### src/rtl/ram_port_arbiter_if.sv
// Bundle of the two line requesters and the 16-bit RAM port seen by ram_port_arbiter.
// slave = the arbiter's view; master = the cache controllers plus the RAM.
interface ram_port_arbiter_if #(
    parameter int RAM_ADDR_SIZE   = 13,
    parameter int RAM_WORD_SIZE   = 16,
    parameter int CACHE_STR_WIDTH = 64
);
    logic                       m0_req, m1_req;
    logic [RAM_ADDR_SIZE-1:0]   m0_addr, m1_addr;
    logic                       m0_rnw, m1_rnw;
    logic [CACHE_STR_WIDTH-1:0] m0_wdata, m1_wdata;
    logic                       m0_done, m1_done;
    logic                       m0_err, m1_err;
    logic [CACHE_STR_WIDTH-1:0] m0_rdata, m1_rdata;
    logic [RAM_ADDR_SIZE-1:0]   ram_addr;
    logic [RAM_WORD_SIZE-1:0]   ram_wdata;
    logic                       ram_avalid;
    logic                       ram_rnw;
    logic [RAM_WORD_SIZE-1:0]   ram_rdata;
    logic                       ram_ack;

    modport slave (
        input  m0_req, m1_req, m0_addr, m1_addr, m0_rnw, m1_rnw, m0_wdata, m1_wdata,
        input  ram_rdata, ram_ack,
        output m0_done, m1_done, m0_err, m1_err, m0_rdata, m1_rdata,
        output ram_addr, ram_wdata, ram_avalid, ram_rnw
    );

    modport master (
        output m0_req, m1_req, m0_addr, m1_addr, m0_rnw, m1_rnw, m0_wdata, m1_wdata,
        output ram_rdata, ram_ack,
        input  m0_done, m1_done, m0_err, m1_err, m0_rdata, m1_rdata,
        input  ram_addr, ram_wdata, ram_avalid, ram_rnw
    );
endinterface

### src/rtl/ram_port_arbiter.sv
// Round-robin sharing of one 16-bit RAM port between two line requesters; each
// 64-bit line moves as 4 beats (beat 0 = bits [15:0]) with an ack timeout.
module ram_port_arbiter #(
    parameter int RAM_ADDR_SIZE   = 13,
    parameter int RAM_WORD_SIZE   = 16,
    parameter int CACHE_STR_WIDTH = 64,
    parameter int TIMEOUT         = 255
) (
    input logic              ram_clk,
    input logic              ram_rst,
    ram_port_arbiter_if.slave bus
);
    localparam int BEATS = CACHE_STR_WIDTH / RAM_WORD_SIZE;
    localparam int CW    = (BEATS > 1) ? $clog2(BEATS) : 1;
    localparam int TW    = $clog2(TIMEOUT + 1);

    localparam logic [2:0] IDLE  = 3'd0;
    localparam logic [2:0] CMD   = 3'd1;
    localparam logic [2:0] WBEAT = 3'd2;
    localparam logic [2:0] WACK  = 3'd3;
    localparam logic [2:0] RBEAT = 3'd4;
    localparam logic [2:0] DONE  = 3'd5;

    logic [2:0]                 state;
    logic                       grant, last_grant, win;
    logic [RAM_ADDR_SIZE-1:0]   addr_q;
    logic                       rnw_q, err_q;
    logic [CACHE_STR_WIDTH-1:0] line;
    logic [CACHE_STR_WIDTH-1:0] rdata0_q, rdata1_q;
    logic [CW-1:0]              cnt;
    logic [TW-1:0]              tmo;
    logic                       tmo_hit, last_beat, copy_rd;

    // With both requesting, the port that did not win last time goes next.
    assign win       = (bus.m0_req && bus.m1_req) ? ~last_grant : bus.m1_req;
    assign tmo_hit   = !bus.ram_ack && (tmo == TW'(TIMEOUT - 1));
    assign last_beat = (cnt == CW'(BEATS - 1));
    assign copy_rd   = (state == DONE) && rnw_q && !err_q;

    always_ff @(posedge ram_clk) begin
        if (ram_rst) begin
            state      <= IDLE;
            grant      <= 1'b0;
            last_grant <= 1'b1;
            addr_q     <= '0;
            rnw_q      <= 1'b0;
            err_q      <= 1'b0;
            line       <= '0;
            cnt        <= '0;
            tmo        <= '0;
            rdata0_q   <= '0;
            rdata1_q   <= '0;
        end else begin
            case (state)
                IDLE: if (bus.m0_req || bus.m1_req) begin
                    grant      <= win;
                    last_grant <= win;
                    addr_q     <= win ? bus.m1_addr  : bus.m0_addr;
                    rnw_q      <= win ? bus.m1_rnw   : bus.m0_rnw;
                    line       <= win ? bus.m1_wdata : bus.m0_wdata;
                    err_q      <= 1'b0;
                    tmo        <= '0;
                    state      <= CMD;
                end
                CMD: begin
                    // Beat 0 of a write already went out alongside the command.
                    cnt   <= rnw_q ? CW'(0) : CW'(1);
                    tmo   <= '0;
                    state <= rnw_q ? RBEAT : WBEAT;
                end
                WBEAT: begin
                    cnt <= cnt + 1'b1;
                    if (last_beat) state <= WACK;
                end
                WACK: begin
                    if (bus.ram_ack) begin
                        tmo   <= '0;
                        state <= DONE;
                    end else if (tmo_hit) begin
                        err_q <= 1'b1;
                        state <= DONE;
                    end else begin
                        tmo <= tmo + 1'b1;
                    end
                end
                RBEAT: begin
                    if (bus.ram_ack) begin
                        line[cnt*RAM_WORD_SIZE +: RAM_WORD_SIZE] <= bus.ram_rdata;
                        cnt <= cnt + 1'b1;
                        tmo <= '0;
                        if (last_beat) state <= DONE;
                    end else if (tmo_hit) begin
                        err_q <= 1'b1;
                        state <= DONE;
                    end else begin
                        tmo <= tmo + 1'b1;
                    end
                end
                DONE: begin
                    if (copy_rd && !grant) rdata0_q <= line;
                    if (copy_rd &&  grant) rdata1_q <= line;
                    state <= IDLE;
                end
                default: state <= IDLE;
            endcase
        end
    end

    always_comb begin
        bus.ram_wdata = '0;
        if (state == CMD)   bus.ram_wdata = line[RAM_WORD_SIZE-1:0];
        if (state == WBEAT) bus.ram_wdata = line[cnt*RAM_WORD_SIZE +: RAM_WORD_SIZE];
    end

    assign bus.ram_avalid = (state == CMD);
    assign bus.ram_addr   = (state != IDLE) ? addr_q : '0;
    assign bus.ram_rnw    = (state != IDLE) && rnw_q;

    assign bus.m0_done = (state == DONE) && !grant;
    assign bus.m1_done = (state == DONE) &&  grant;
    assign bus.m0_err  = bus.m0_done && err_q;
    assign bus.m1_err  = bus.m1_done && err_q;

    // The assembled line is visible during the done pulse, then held in the register.
    assign bus.m0_rdata = (copy_rd && !grant) ? line : rdata0_q;
    assign bus.m1_rdata = (copy_rd &&  grant) ? line : rdata1_q;
endmodule

### src/flat_wrapper.sv
// flat-port wrapper written by rule: the top's interface ports become plain ports
module ram_port_arbiter_flat 
#(
    parameter int RAM_ADDR_SIZE   = 13,
    parameter int RAM_WORD_SIZE   = 16,
    parameter int CACHE_STR_WIDTH = 64,
    parameter int TIMEOUT         = 255
)
  (ram_clk, ram_rst, bus_m0_req, bus_m1_req, bus_m0_addr, bus_m1_addr, bus_m0_rnw, bus_m1_rnw, bus_m0_wdata, bus_m1_wdata, bus_ram_rdata, bus_ram_ack, bus_m0_done, bus_m1_done, bus_m0_err, bus_m1_err, bus_m0_rdata, bus_m1_rdata, bus_ram_addr, bus_ram_wdata, bus_ram_avalid, bus_ram_rnw);
  ram_port_arbiter_if #(.RAM_ADDR_SIZE(RAM_ADDR_SIZE), .RAM_WORD_SIZE(RAM_WORD_SIZE), .CACHE_STR_WIDTH(CACHE_STR_WIDTH)) bus_i ();
  input logic ram_clk;
  input logic ram_rst;
  input wire logic [$bits(bus_i.m0_req)-1:0] bus_m0_req;
  input wire logic [$bits(bus_i.m1_req)-1:0] bus_m1_req;
  input wire logic [$bits(bus_i.m0_addr)-1:0] bus_m0_addr;
  input wire logic [$bits(bus_i.m1_addr)-1:0] bus_m1_addr;
  input wire logic [$bits(bus_i.m0_rnw)-1:0] bus_m0_rnw;
  input wire logic [$bits(bus_i.m1_rnw)-1:0] bus_m1_rnw;
  input wire logic [$bits(bus_i.m0_wdata)-1:0] bus_m0_wdata;
  input wire logic [$bits(bus_i.m1_wdata)-1:0] bus_m1_wdata;
  input wire logic [$bits(bus_i.ram_rdata)-1:0] bus_ram_rdata;
  input wire logic [$bits(bus_i.ram_ack)-1:0] bus_ram_ack;
  output wire logic [$bits(bus_i.m0_done)-1:0] bus_m0_done;
  output wire logic [$bits(bus_i.m1_done)-1:0] bus_m1_done;
  output wire logic [$bits(bus_i.m0_err)-1:0] bus_m0_err;
  output wire logic [$bits(bus_i.m1_err)-1:0] bus_m1_err;
  output wire logic [$bits(bus_i.m0_rdata)-1:0] bus_m0_rdata;
  output wire logic [$bits(bus_i.m1_rdata)-1:0] bus_m1_rdata;
  output wire logic [$bits(bus_i.ram_addr)-1:0] bus_ram_addr;
  output wire logic [$bits(bus_i.ram_wdata)-1:0] bus_ram_wdata;
  output wire logic [$bits(bus_i.ram_avalid)-1:0] bus_ram_avalid;
  output wire logic [$bits(bus_i.ram_rnw)-1:0] bus_ram_rnw;
  assign bus_i.m0_req = bus_m0_req;
  assign bus_i.m1_req = bus_m1_req;
  assign bus_i.m0_addr = bus_m0_addr;
  assign bus_i.m1_addr = bus_m1_addr;
  assign bus_i.m0_rnw = bus_m0_rnw;
  assign bus_i.m1_rnw = bus_m1_rnw;
  assign bus_i.m0_wdata = bus_m0_wdata;
  assign bus_i.m1_wdata = bus_m1_wdata;
  assign bus_i.ram_rdata = bus_ram_rdata;
  assign bus_i.ram_ack = bus_ram_ack;
  assign bus_m0_done = bus_i.m0_done;
  assign bus_m1_done = bus_i.m1_done;
  assign bus_m0_err = bus_i.m0_err;
  assign bus_m1_err = bus_i.m1_err;
  assign bus_m0_rdata = bus_i.m0_rdata;
  assign bus_m1_rdata = bus_i.m1_rdata;
  assign bus_ram_addr = bus_i.ram_addr;
  assign bus_ram_wdata = bus_i.ram_wdata;
  assign bus_ram_avalid = bus_i.ram_avalid;
  assign bus_ram_rnw = bus_i.ram_rnw;
  ram_port_arbiter #(.RAM_ADDR_SIZE(RAM_ADDR_SIZE), .RAM_WORD_SIZE(RAM_WORD_SIZE), .CACHE_STR_WIDTH(CACHE_STR_WIDTH), .TIMEOUT(TIMEOUT)) u_core (.ram_clk(ram_clk), .ram_rst(ram_rst), .bus(bus_i));
endmodule
### config.mk
export PLATFORM = ihp-sg13g2
export DESIGN_NAME = ram_port_arbiter_flat
export DESIGN_NICKNAME = d
export VERILOG_FILES = /design/src/rtl/ram_port_arbiter_if.sv /design/src/rtl/ram_port_arbiter.sv /design/src/flat_wrapper.sv
export SDC_FILE = /design/constraint.sdc
export NUM_CORES = 1
export LEC_CHECK = 0
export BUFFER_PORTS_ARGS = -buffer_cell sg13g2_buf_2
export CAP_MARGIN = 20
export CORE_MARGIN = 20
export CORE_UTILIZATION = 49
export DETAILED_ROUTE_END_ITERATION = 10
export PLACE_DENSITY = 0.87
export SLEW_MARGIN = 5
export SYNTH_ARGS = -nofsm -noshare
export SYNTH_HDL_FRONTEND = slang
export SYNTH_SLANG_ARGS = --single-unit
### constraint.sdc
create_clock -name ram_clk -period 1.4 [get_ports ram_clk]
set_clock_uncertainty 0.2 [all_clocks]
set_input_delay 0.14 -clock ram_clk [delete_from_list [all_inputs] [get_ports ram_clk]]
set_output_delay 0.14 -clock ram_clk [all_outputs]
set_load 0.01 [all_outputs]
==> results of run 1 <==
Yosys cell counts:
cell and n:
a21o_1 22, a21oi_1 61, a21oi_2 4, a221oi_1 3, a22oi_1 19, and2_1 11
and3_1 49, and4_1 2, buf_1 56, buf_16 1, buf_2 24, buf_4 14
buf_8 6, dfrbpq_1 222, inv_1 5, mux2_1 222, mux4_1 1, nand2_1 90
nand2_2 4, nand2b_1 7, nand3_1 2, nand3b_1 7, nand4_1 2, nor2_1 41
nor2b_1 152, nor2b_2 2, nor3_1 21, nor3_2 1, nor4_1 1, nor4_2 1
o21ai_1 104, or2_1 5, or3_1 3, tiehi 1, xor2_1 1
critical path: cells and delay by family, from the launching register on:
kind,cells,cell delay [ns]
and+or+nand+nor,3,0.50
DFF,1,0.20
buffers and inverters,3,0.31
muxes,1,0.19
repair_timing:
action	CTS	global route
setup buffers	92	86
hold buffers	119	0
gates resized for setup	88	127
setup endpoints to repair	352	381
pin swaps	30	49
endpoints found under the hold margin	82	0
path summary, 6_finish.rpt:
check                                      start                  end  slack (ns)  cells after the start
worst min register to register  u_core.addr_q[5]     u_core.addr_q[5]        0.11                      2
worst min-delay path            bus_m0_wdata[36]      u_core.line[36]       0.003                      4
worst max-delay path             u_core.state[0]     bus_m1_rdata[54]       -0.46                      7
worst max register to register   u_core.state[0]  u_core.rdata1_q[11]       -0.40                     12
layout make-up:
class | count | area [sq um]
clock buffer | 33 | 1390
clock inverter | 1 | 7.26
fill | 1468 | 10300
inverter | 5 | 29.0
multi-input combinational | 838 | 10100
sequential | 222 | 10900
tie | 222 | 1610
timing repair buffer | 793 | 9390
cell families after synthesis:
group           count (synthesis)  share of synthesized area
compound gates                213                     0.0958
xor+xnor                        1                   0.000667
buf+inv                       106                     0.0479
flops                         222                      0.500
mux                           223                      0.187
other cells                     1                   0.000334
simple gates                  401                      0.168
through the flow:
step / worst slack (ns) / hold WS [ns] / instance area, sq um / total power, W / TNS [ns]
after CTS: -0.378 / 0.00000572 / 32300 / 0.0205 / -52.40
final: -0.462 / 0.00314 / 33400 / 0.0217 / -93.91
after detailed placement: -0.219 / 0.102 / 27600 / 0.0148 / -19.61
after global placement: -0.0621 / 0.0988 / 27500 / 0.0147 / -2.45
after floorplan: -0.0348 / 0.0819 / 23400 / 0.0129 / -3.62
after global routing: -0.546 / 0.00285 / 33400 / 0.0222 / -115.42
where the power goes:
| group | internal [W] | switching (W) |
|---|---|---|
| Clock | 0.00316 | 0.00189 |
| Combinational | 0.00286 | 0.00303 |
| Sequential | 0.00987 | 0.000851 |
| Total | 0.0159 | 0.00577 |
metal layers:
layer,wire [um],vias to the layer above,track usage
Metal1,-,5899,-
Metal2,37900,6444,0.380
Metal3,30700,1233,0.206
Metal4,11300,33,0.0357
Metal5,247,-,0
sequential cells by signal (all words and copies together) (netlist names):
| signal | cells |
|---|---|
| u_core.rnw_q | 1 |
| u_core.cnt | 2 |
| u_core.rdata1_q | 64 |
| u_core.tmo | 8 |
| u_core.addr_q | 13 |
| u_core.last_grant | 1 |
| u_core.state | 3 |
| u_core.err_q | 1 |
| u_core.grant | 1 |
| u_core.rdata0_q | 64 |
| u_core.line | 64 |
cell usage in the layout (no fill, tap or decap), types with 4 or more instances in the layout:
master and count:
a21o_1 22, a21oi_1 56, a21oi_2 9, a22oi_1 19, and2_1 6, and2_2 5
and3_1 49, buf_1 184, buf_16 50, buf_2 397, buf_4 18, buf_8 58
dfrbpq_1 218, dfrbpq_2 4, dlygate4sd3_1 119, inv_1 4, mux2_1 220, nand2_1 72
nand2_2 22, nand2b_1 7, nand3b_1 7, nor2_1 34, nor2_2 7, nor2b_1 129
nor2b_2 25, nor3_1 13, nor3_2 9, o21ai_1 104, or2_1 4, tiehi 222
==> reports/qor.txt, run 1 <==
Synth cell types = 35
Port-buffer cells = 339
Max Buffers Root-to-Sink = 3
Initial antenna violation count = 0
#FFs+latches synth = 222
Chip Width = 251 um
Root Driver = buf_8
GR Overflow Total = 0
Vias in the first global route = 12.3k
Fmax = 537 MHz
Layout overhead on the synthesized area = 53.6%
Worst path max stage delay = 0.20 ns
DR iter-0 viols = 1381
Gpl congestion = 0.623
Tmin final = 1.86 ns
CP Cell Sequence = nand3b_1 -> nor2_2 -> and2_2 -> buf_16 -> buf_16 -> mux2_1 -> buf_2
DRC violations left = 0
Avg WL per Cell = 37.9 um
Hold Violations, Final = 0
Leakage = 1020 nW
CP arrival = 1.52 ns
Mapped Cells = 1167
Type of the worst min-delay path = in2reg
Worst setup path class = reg2out
Final Util = 0.764
Max-fanout violation count = 0
Number of detailed-route iterations in the first pass = 5
Antenna diode count = 0
Syn avg cell area = 18.6 sq um
Ys Warns = 1
Top cells by area, synth = dfrbpq_1, mux2_1, nor2b_1
Vias per inst = 6.44
Non-Filler Instances = 2114
Status = finished with violations
Max VDD drop = 16.1 mV
Total GRT Usage = 0.150
Ratio of cells with drive above 1 in the final layout = 0.289
Die ar. = 62900 sq um
Worst setup margin = -0.462 ns
Pin slew with the least headroom to its limit = 0.228 ns
Max cap viols = 0
Post-synth top area share = 0.500
# H-tree levels = 2
Period utilization = 1.33
CTS clk-pin slew, worst paths = 0.03 ns
Core area = 43700 sq um
Worst EP required = 1.06 ns
Post-Place Cells = 1819
Nets = 2292
TritonCTS clock tree = built
Slew Limit Fails = 0
Failing checks = setup timing
Clock Sinks = 222
Cell mode on critical path = buf_16
Critical path launch point type = register
Sequential share of the synthesized area = 0.500
P per Cell Area = 648 nW/um^2
Leading area contributor after synthesis = dfrbpq_1
Largest net degree at the start of global routing = 9
IO Pins = 340
CTS buffer count = 33
Final setup fails = 380
Crit-path max FO = 8
Worst-Skew Late Latency = 0.31 ns
Slowest CP cell = dfrbpq_2
FP Rows = 55
RSZ-0062 raised after global routing = yes
Chip height = 251 um
WL final = 80200 um
Antenna Violating Nets Remaining = 0
Slew margin rel. = 0.909
First-pass GRT wire length = 103000 um
Cell area after synthesis = 21800 sq um
TAP cells = 0
CP endpoint kind = output port
Final HPWL DP = 49400 um
DR vias = 13.6k
Initial Util = 0.498
No activity file was read; power rests on OpenSTA's default activity.
==> run 2: changes to the inputs <==
==> constraint.sdc (replaced) <==
create_clock -name ram_clk -period 1.4 [get_ports ram_clk]
set_clock_uncertainty 0.2 [all_clocks]
set_input_delay 0.07 -clock ram_clk [delete_from_list [all_inputs] [get_ports ram_clk]]
set_output_delay 0.07 -clock ram_clk [all_outputs]
set_load 0.01 [all_outputs]
==> run 2 against run 1 <==
Against the previous run: the run still ends with setup timing unresolved; critical path type unchanged; critical endpoint is now bus_ram_wdata[1]; final cell count grew 0.61%; global-route usage grew 0.92 points; largest cell class unchanged; wire length grew 4.6%; highest routed layer unchanged.
==> reports/qor.txt, run 2 (synthesis results as in run 1) <==
Number of detailed-route iterations in the first pass = 5 (unchanged)
Leakage = 993 nW (was 1020 nW)
CTS clk-pin slew, worst paths = 0.03 ns (about the same)
Largest net degree at the start of global routing = 9 (unchanged)
FF-to-FF End = u_core.line[47] (was u_core.rdata1_q[11])
Slew Limit Fails = 0 (unchanged)
Max-fanout violation count = 0 (unchanged)
Nets = 2305 (was 2292)
DR iter-0 viols = 1323 (was 1381)
Antenna Violating Nets Remaining = 0 (unchanged)
Period utilization = 1.30 (was 1.33)
Crit Reg-Reg Startpoint = u_core.state[1] (was u_core.state[0])
Crit-path max FO = 8 (unchanged)
RSZ-0062 raised after global routing = yes (unchanged)
Ratio of cells with drive above 1 in the final layout = 0.262 (was 0.289)
Flop-to-flop setup slack = -0.30 ns (was -0.40 ns)
Initial Util = 0.498 (unchanged)
Avg WL per Cell = 39.4 um (was 37.9 um)
Failing checks = setup timing (unchanged)
Core area = 43700 sq um (unchanged)
WL final = 83900 um (was 80200 um)
Antenna diode count = 0 (unchanged)
GR Overflow Total = 0 (unchanged)
Fmax = 548 MHz (was 537 MHz)
Port-buffer cells = 339 (unchanged)
Die ar. = 62900 sq um (unchanged)
Worst setup path class = reg2out (unchanged)
Initial antenna violation count = 0 (unchanged)
P per Cell Area = 630 nW/um^2 (was 648 nW/um^2)
Hold depth = 3 (was 4)
DR vias = 13.9k (was 13.6k)
CP arrival = 1.55 ns (was 1.52 ns)
TritonCTS clock tree = built (unchanged)
# H-tree levels = 2 (unchanged)
Gpl congestion = 0.623 (unchanged)
Slew margin rel. = 0.903 (was 0.909)
Power Total = 0.0214 W (was 0.0217 W)
Filler instances = 1476 (was 1468)
Max VDD drop = 18.8 mV (was 16.1 mV)
Critical path launch point type = register (unchanged)
Most common cell after layout, fill and taps aside = buf_2 (unchanged)
Chip Width = 251 um (unchanged)
Hold path start = bus_m0_req (was bus_m0_wdata[36])
Biggest regs = u_core.line (64), u_core.rdata0_q (64), u_core.rdata1_q (64) (unchanged)
Status = finished with violations (unchanged)
Vias per inst = 6.52 (was 6.44)
First-pass GRT wire length = 108000 um (was 103000 um)
Non-Filler Instances = 2127 (was 2114)
Hold Violations, Final = 0 (unchanged)
Worst reg2reg path depth = 9 (was 12)
CP endpoint kind = output port (unchanged)
Clock Sinks = 222 (unchanged)
CTS buffer count = 33 (unchanged)
Pin slew with the least headroom to its limit = 0.244 ns (was 0.228 ns)
Vias in the first global route = 12.5k (was 12.3k)
Max cap viols = 0 (unchanged)
Worst setup margin = -0.425 ns (was -0.462 ns)
Tmin final = 1.82 ns (was 1.86 ns)
Most frequent cells in the layout = buf_2, tiehi, dfrbpq_1, mux2_1, dlygate4sd3_1 (was buf_2, tiehi, mux2_1, dfrbpq_1, buf_1)
Max Buffers Root-to-Sink = 3 (unchanged)
DRC violations left = 0 (unchanged)
Worst EP required = 1.13 ns (was 1.06 ns)
TAP cells = 0 (unchanged)
IO Pins = 340 (unchanged)
WHS Endpoint = u_core.last_grant (was u_core.line[36])
Type of the worst min-delay path = in2reg (unchanged)
Layout overhead on the synthesized area = 55.9% (was 53.6%)
FP Rows = 55 (unchanged)
Final HPWL DP = 49200 um (was 49400 um)
Final setup fails = 366 (was 380)
Post-Place Cells = 1810 (was 1819)
Worst-Skew Late Latency = 0.31 ns (about the same)
Root Driver = buf_8 (unchanged)
Total GRT Usage = 0.159 (was 0.150)
Chip height = 251 um (unchanged)
run 2: cell types whose count changed in the layout (fill, tap and decap cells not counted), moves of 4 or more:
cell,delta
dlygate4sd3_1,+55
nor3_1,+7
buf_16,+4
nand2_2,-16
buf_1,-15
mux2_2,+9
buf_2,-22
nor2_2,-4
buf_4,-8
nor3_2,-7
mux2_1,-9
nand2_1,+16
nor2_1,+4
run 2: worst max-delay path: stages, from the launching register on:
cell      delay, ns
dfrbpq_2       0.20
buf_2          0.15
nor2b_1        0.12
and2_1         0.13
or2_2          0.15
buf_2          0.12
nand2_1        0.08
o21ai_1        0.13
buf_2          0.16
run 2: report_power, final:
part	switching, W	internal, W
Combinational	0.00289	0.00269
Clock	0.00193	0.00316
Sequential	0.000832	0.00987
Total	0.00565	0.0157
run 2: layout make-up:
class,count,area (sq um),share of cell area
sequential,222,10900,0.321
timing repair buffer,806,10000,0.295
multi-input combinational,838,9990,0.295
tie,222,1610,0.0475
clock buffer,33,1390,0.0409
inverter,5,27.2,0.000803
clock inverter,1,7.26,0.000214
run 2: how the worst max path moves through the flow:
stage                    start           endpoint  cells past startpoint
2_1_floorplan  u_core.state[2]    u_core.line[33]                      7
3_3_place_gp        bus_m1_req  u_core.addr_q[12]                      9
3_5_place_dp   u_core.state[2]    u_core.line[42]                      9
4_1_cts        u_core.state[1]    bus_ram_addr[4]                      6
5_1_grt        u_core.state[2]   bus_ram_wdata[1]                      8
6_report       u_core.state[2]   bus_ram_wdata[1]                      8
run 2: repair_timing:
item                                    4_1_cts  5_1_grt
hold endpoints to repair                     85        0
pin swaps                                    14       28
endpoints found under the setup margin      244      382
gates resized for setup                      59      117
hold buffers                                176        0
setup buffers                                47       85
run 2: metal layers:
| metal | up-vias | wire, um | share of wire | global-route usage |
|---|---|---|---|---|
| Metal1 | 5918 | - | - | - |
| Metal2 | 6585 | 39400 | 0.47 | 0.403 |
| Metal3 | 1331 | 31200 | 0.37 | 0.209 |
| Metal5 | - | 168 | 0.0020 | 0 |
| Metal4 | 36 | 13100 | 0.16 | 0.0495 |
run 2: per-stage QoR:
stage          worst slack (ns)  hold WS [ns]  instance area [sq um]   util  TNS [ns]
2_1_floorplan           -0.0348        0.0430                  23400      -     -3.62
3_3_place_gp            -0.0222         0.101                  27400  0.627   -0.0768
3_5_place_dp             -0.116         0.105                  27400  0.628     -1.72
4_1_cts                  -0.265         0.113                  32600  0.746    -35.81
5_1_grt                  -0.467        0.0423                  33900  0.776    -95.38
6_report                 -0.425        0.0747                  33900  0.776    -72.32
